[src/rtl/seg_execute_muldiv.sv]
// rtl/seg_execute_muldiv.sv - iterative EX-stage multiply/divide unit with HI/LO registers
module seg_execute_muldiv #(
  parameter int LEN     = 32,
  parameter int NB_MDOP = 4
) (
  input  logic               i_clk,
  input  logic               i_rst,
  input  logic               i_valid,
  input  logic               i_flush,
  input  logic [NB_MDOP-1:0] i_md_op,
  input  logic [LEN-1:0]     i_data_a,
  input  logic [LEN-1:0]     i_data_b,
  output logic [LEN-1:0]     o_result,
  output logic [LEN-1:0]     o_hi,
  output logic [LEN-1:0]     o_lo,
  output logic               o_busy,
  output logic               o_stall,
  output logic               o_done
);

  localparam int CW = $clog2(LEN + 1);

  localparam logic [NB_MDOP-1:0] OP_MULT  = NB_MDOP'(1);
  localparam logic [NB_MDOP-1:0] OP_MULTU = NB_MDOP'(2);
  localparam logic [NB_MDOP-1:0] OP_DIV   = NB_MDOP'(3);
  localparam logic [NB_MDOP-1:0] OP_DIVU  = NB_MDOP'(4);
  localparam logic [NB_MDOP-1:0] OP_MFHI  = NB_MDOP'(5);
  localparam logic [NB_MDOP-1:0] OP_MFLO  = NB_MDOP'(6);
  localparam logic [NB_MDOP-1:0] OP_MTHI  = NB_MDOP'(7);
  localparam logic [NB_MDOP-1:0] OP_MTLO  = NB_MDOP'(8);

  typedef enum logic [1:0] {S_IDLE, S_BUSY, S_FIX} state_t;

  state_t              state_q, state_d;
  logic [CW-1:0]       cnt_q, cnt_d;
  logic [LEN-1:0]      hi_q, hi_d, lo_q, lo_d;
  logic [LEN-1:0]      a_q, a_d, b_q, b_d, a_raw_q, a_raw_d;
  logic [2*LEN-1:0]    p_q, p_d;
  logic                is_div_q, is_div_d, dz_q, dz_d;
  logic                neg_q, neg_d, rneg_q, rneg_d;
  logic                done_q, done_d;

  logic                start, signed_op, a_neg, b_neg, is_div_op;
  logic [LEN-1:0]      a_abs, b_abs;
  logic [LEN:0]        mul_sum, rem_sh, rem_sub;
  logic                q_bit;
  logic [2*LEN-1:0]    prod_fix;

  // Accept check: only long-running ops start the FSM
  assign start = (state_q == S_IDLE) && i_valid && !i_flush &&
                 (i_md_op == OP_MULT || i_md_op == OP_MULTU ||
                  i_md_op == OP_DIV  || i_md_op == OP_DIVU);

  assign o_busy  = (state_q != S_IDLE);
  assign o_stall = i_valid && (32'(i_md_op) >= 32'd1) && (32'(i_md_op) <= 32'd8) &&
                   (state_q != S_IDLE);
  assign o_hi    = hi_q;
  assign o_lo    = lo_q;
  assign o_done  = done_q;
  assign o_result = (i_md_op == OP_MFHI) ? hi_q :
                    (i_md_op == OP_MFLO) ? lo_q : '0;

  // Next-state, iteration datapath and HI/LO write selection
  always_comb begin
    state_d   = state_q;
    cnt_d     = cnt_q;
    hi_d      = hi_q;
    lo_d      = lo_q;
    a_d       = a_q;
    b_d       = b_q;
    a_raw_d   = a_raw_q;
    p_d       = p_q;
    is_div_d  = is_div_q;
    dz_d      = dz_q;
    neg_d     = neg_q;
    rneg_d    = rneg_q;
    done_d    = 1'b0;

    signed_op = (i_md_op == OP_MULT) || (i_md_op == OP_DIV);
    is_div_op = (i_md_op == OP_DIV) || (i_md_op == OP_DIVU);
    a_neg     = signed_op && i_data_a[LEN-1];
    b_neg     = signed_op && i_data_b[LEN-1];
    a_abs     = a_neg ? -i_data_a : i_data_a;
    b_abs     = b_neg ? -i_data_b : i_data_b;

    // shift-add step: conditionally add multiplicand to upper half, shift right
    mul_sum   = {1'b0, p_q[2*LEN-1:LEN]} + ({1'b0, a_q} & {(LEN+1){p_q[0]}});
    // restoring divide step: shift next dividend bit into the partial remainder
    rem_sh    = {p_q[2*LEN-1:LEN], p_q[LEN-1]};
    q_bit     = (rem_sh >= {1'b0, b_q});
    rem_sub   = q_bit ? (rem_sh - {1'b0, b_q}) : rem_sh;
    prod_fix  = neg_q ? -p_q : p_q;

    case (state_q)
      S_IDLE: begin
        if (start) begin
          state_d  = S_BUSY;
          cnt_d    = CW'(LEN);
          a_d      = a_abs;
          b_d      = b_abs;
          a_raw_d  = i_data_a;
          is_div_d = is_div_op;
          dz_d     = (i_data_b == '0);
          neg_d    = a_neg ^ b_neg;
          rneg_d   = a_neg;
          p_d      = is_div_op ? {{LEN{1'b0}}, a_abs} : {{LEN{1'b0}}, b_abs};
        end else if (i_valid && !i_flush) begin
          if (i_md_op == OP_MTHI) hi_d = i_data_a;
          if (i_md_op == OP_MTLO) lo_d = i_data_a;
        end
      end
      S_BUSY: begin
        if (i_flush) begin
          state_d = S_IDLE;
          cnt_d   = '0;
        end else begin
          cnt_d = cnt_q - CW'(1);
          if (is_div_q) p_d = {rem_sub[LEN-1:0], p_q[LEN-2:0], q_bit};
          else          p_d = {mul_sum, p_q[LEN-1:1]};
          if (cnt_q == CW'(1)) state_d = S_FIX;
        end
      end
      S_FIX: begin
        state_d = S_IDLE;
        cnt_d   = '0;
        if (!i_flush) begin
          done_d = 1'b1;
          if (dz_q) begin
            hi_d = a_raw_q;
            lo_d = '1;
          end else if (is_div_q) begin
            lo_d = neg_q  ? -p_q[LEN-1:0]       : p_q[LEN-1:0];
            hi_d = rneg_q ? -p_q[2*LEN-1:LEN]   : p_q[2*LEN-1:LEN];
          end else begin
            hi_d = prod_fix[2*LEN-1:LEN];
            lo_d = prod_fix[LEN-1:0];
          end
        end
      end
      default: begin
        state_d = S_IDLE;
        cnt_d   = '0;
      end
    endcase
  end

  // State and datapath registers; reset overrides flush and accept
  always_ff @(posedge i_clk) begin
    if (!i_rst) begin
      state_q  <= S_IDLE;
      cnt_q    <= '0;
      hi_q     <= '0;
      lo_q     <= '0;
      a_q      <= '0;
      b_q      <= '0;
      a_raw_q  <= '0;
      p_q      <= '0;
      is_div_q <= 1'b0;
      dz_q     <= 1'b0;
      neg_q    <= 1'b0;
      rneg_q   <= 1'b0;
      done_q   <= 1'b0;
    end else begin
      state_q  <= state_d;
      cnt_q    <= cnt_d;
      hi_q     <= hi_d;
      lo_q     <= lo_d;
      a_q      <= a_d;
      b_q      <= b_d;
      a_raw_q  <= a_raw_d;
      p_q      <= p_d;
      is_div_q <= is_div_d;
      dz_q     <= dz_d;
      neg_q    <= neg_d;
      rneg_q   <= rneg_d;
      done_q   <= done_d;
    end
  end

endmodule

[config.mk]
export PLATFORM = asap7
export DESIGN_NAME = seg_execute_muldiv
export DESIGN_NICKNAME = d
export VERILOG_FILES = /design/src/rtl/seg_execute_muldiv.sv
export SDC_FILE = /design/constraint.sdc
export NUM_CORES = 1
export LEC_CHECK = 0
export BUFFER_PORTS_ARGS = -buffer_cell BUFx2_ASAP7_75t_R
export CAP_MARGIN = 20
export CORE_MARGIN = 3
export CORE_UTILIZATION = 35
export CORNER = WC
export DETAILED_ROUTE_END_ITERATION = 12
export GPL_TIMING_DRIVEN = 0
export HOLD_SLACK_MARGIN = 2.0
export PLACE_DENSITY = 0.6
export SLEW_MARGIN = 20
export SYNTH_ARGS = -nofsm -noshare
export SYNTH_HDL_FRONTEND = slang
export SYNTH_SLANG_ARGS = --single-unit
[constraint.sdc]
# times in ps, capacitances in fF
create_clock -name i_clk -period 1000 [get_ports i_clk]
set_clock_uncertainty 5 [all_clocks]
set_input_delay 50 -clock i_clk [delete_from_list [all_inputs] [get_ports i_clk]]
set_output_delay 50 -clock i_clk [all_outputs]
set_load 2 [all_outputs]
==> impl_metrics.py <==
metrics = {
    "synth": {
        "syn_avg_cell_area_um2": 0.1148,
        "synth.ff_latch_count": 236,
        "synth_cell_types": 38,
        "syn_nets": 2986,
        "ys_seq_area_share_pct": 20.58,
        "yosysWarnings": 1,
        "synth_cells": 2912,
        "synth_area_um2": 334.4,
    },
    "clocking": {
        "htreeDepth": 1,
        "clock_latency_ps": 131,
        "clock_path_buffers": 3,
        "clock-sinks": 236,
        "cts-root-buf": "BUFx8",
        "cts_tree": "built",
        "numCtsBuffers": 17,
        "clkTransAtPathRegs_ps": 25,
    },
    "power": {
        "leakagePower_nw": 5500,
        "fin_total_pwr_w": 0.0006166,
        "vdd_drop_max_mv": 1.517,
        "p_per_area_nw_per_um2": 1698,
    },
    "run_status": {
        "status": "completed",
    },
    "timing": {
        "setup-violations-final": 0,
        "max_slew_margin_pct": 38.13,
        "fin_crit_ps": 978.6,
        "final_hold_viol_count": 0,
        "fin_crit_sh_pct": 97.86,
        "rsz0062_at_grt": "no",
        "setup_ws_ps": 21.38,
        "final_max_slew_viol_count": 0,
        "worstMarginPinSlew_ps": 198.0,
        "holdWs_ps": 9.059,
        "setup_tns_ps": 0,
        "fmax_mhz": 1022,
    },
    "worst_hold_path": {
        "hold_class": "in -> reg",
        "hold_depth": 3,
    },
    "floorplan": {
        "die_h_um": 36.91,
        "dieWidth_um": 36.91,
        "ioPinCount": 171,
        "start_util_pct": 35.55,
        "dieArea_um2": 1362,
        "rows": 113,
        "core_um2": 940.7,
    },
    "final_layout": {
        "nFillCells": 5034,
        "antenna_cells": 0,
        "area_growth_pct": 8.567,
        "layout-drive-gt1-share_pct": 51.33,
        "final_area_um2": 363.1,
        "final_nets": 3182,
    },
    "critical_path": {
        "arrival_ps": 1093,
        "crit_path_end_kind": "register",
        "cp.required_ps": 1115,
        "r2r_cells": 14,
        "cp_max_fo": 28,
        "crit_path_start_kind": "register",
        "worstSetupPathType": "reg -> reg",
    },
    "place": {
        "gp_congestion": 0.6662,
        "dp_hpwl_um": 10260,
        "pre_cts_ws_ps": -146.4,
        "io_buffers": 167,
        "placed_area_um2": 354.8,
    },
    "flow_run": {
        "maxCapViolations": 0,
    },
    "global_routing": {
        "grt_overflow_total": 0,
        "first_global_vias": 24440,
        "track_usage_pct": 10.36,
        "grt_pass1_wl_um": 16830,
        "grt_max_degree": 29,
    },
    "route": {
        "via_count": 29550,
        "firstDrtPassIters": 4,
        "drcViolationCount": 0,
        "drt_first_iter_violations": 721,
        "wl_per_cell_um": 3.647,
        "wl_um": 12410,
        "ant_nets": 0,
        "viasPerCell": 8.685,
    },
}
[cells in the final DEF, fill, tap and decap left out, drive strengths merged]
cell type,n
OA22,14
AOI221,3
OA211,260
AND5,19
BUF,598
XOR2,48
AO31,6
NAND2,224
OR5,10
OAI22,51
AOI22,4
AO21,228
OA21,154
OR4,40
AND4,42
FA,2
INV,197
AO22,19
AO32,35
OA33,1
OR2,112
NAND3,12
XNOR2,207
NOR2,78
AND3,98
OAI21,30
AOI211,8
MAJ,33
OA31,5
AO221,18
DFFHQN,236
OA222,6
CKINVDC,3
OR3,151
AO222,3
AND2,138
AO211,5
AOI21,20
NOR3,1
[critical path: stages (launching register included)]
cell and delay [ps]:
DFFHQNx1 101, BUFx2 70, BUFx2 103, OR3x1 87
FAx1 56, INVx1 40, AO21x1 38, AO221x1 54
AO21x1 46, AO221x1 71, AO22x1 76, AO21x1 55
OA21x2 44, XNOR2x2 41, AO222x2 59
[worst paths after layout]
kind | slack [ps] | from | endpoint
hold / removal | 9 | i_data_a[20] | a_raw_q[20]
setup reg to reg | 21 | p_q[0] | p_q[55]
hold reg to reg | 91 | cnt_q[5] | cnt_q[5]
setup / recovery | 21 | p_q[0] | p_q[55]
[power breakdown]
group,internal (W),switching [W],leakage [nW]
registers,0.000230,0.00000755,605
clock network,0.000101,0.0000967,145
logic,0.0000830,0.0000928,4750
[area by class of cell]
type,instances,area [µm²],share of cell area [%]
buffer,398,29.09,8.012
clock buffer,19,5.657,1.558
clock inverter,11,1.764,0.4859
inverter,189,8.267,2.277
multi-input combinational,2085,228.0,62.80
sequential,236,68.82,18.96
tap,283,8.252,2.273
timing repair buffer,181,13.19,3.634
[cell usage after synthesis]
library cell  instances  area (µm²)
OA222x2               6       1.050
DFFHQNx1            236       68.82
FAx1                  2      0.4082
AOI221x1              3      0.6124
XOR2x2               48       7.698
NAND3x1              12       1.925
AOI22x1               4      0.5832
AND5x1               19       2.216
NOR2x1               78       6.823
AO31x2                6       1.400
OAI22x1              51       7.436
OA21x2              154       15.72
NOR3x1                1      0.1604
AO22x1               19       2.493
AO222x2               3      0.5249
BUFx2               402       29.31
AO21x1              228       19.95
AND4x1               42       4.287
OR3x1               151       13.21
AND2x2              138       12.07
AND3x1               98       8.573
OA22x2               14       2.041
AOI21x1              20       2.333
OR5x1                10       1.166
AOI211x1              8       1.400
OR2x2               112       9.798
NAND2x1             224       19.60
OA211x2             260       30.33
AO221x1              18       2.624
OA31x2                5       1.094
AO211x2               5       1.166
AO32x1               35       4.082
XNOR2x2             207       33.20
OR4x1                40       4.082
OA33x2                1      0.1458
OAI21x1              30       3.499
INVx1               189       8.267
MAJx2                33       4.330
[flip-flops by register name, summed over array words and instances, names as in the netlist, 2 cells and up]
register	count
a_q	32
a_raw_q	31
b_q	32
cnt_q	6
o_hi	32
o_lo	32
p_q	64
state_q	2
[metrics by stage]
stage	utilization (%)	instances
global route	38.59	3402
CTS	38.56	3398
floorplan	-	2912
global placement	37.72	3362
finish	38.59	3402
detailed placement	37.72	3362
[logic make-up (layout without fill, tap and decap cells)]
logic type / after synthesis / count (layout) / share of synthesized area [%]
and+or+nand+nor: 925 / 925 / 25.09
AOI/OAI and AO/OA: 870 / 870 / 29.45
buffers and inverters: 591 / 798 / 11.24
xor gates and xnor gates: 255 / 255 / 12.23
DFF: 236 / 236 / 20.58
adders and majority gates: 35 / 35 / 1.417
[routing by layer]
metal,up-vias,routed length (µm),part of all wire (%),GRT usage (%)
M4,232,1763,14,4.734
M2,16620,4549,37,23.09
M5,4,298,2.4,1.631
M6,2,0,0,0
M7,-,0,0,0
M3,2212,5794,47,20.77
M1,10470,-,-,-
[what timing repair did]
item | CTS | global route
setup buffers | 2 | 0
cloned | 0 | 0
resized for setup | 1 | 4
endpoints found under the hold margin | 9 | 4
hold buffers | 8 | 4
endpoints found under the setup margin | 13 | 3
pin swaps | 0 | 0
No activity file was read; power rests on OpenSTA's default activity.
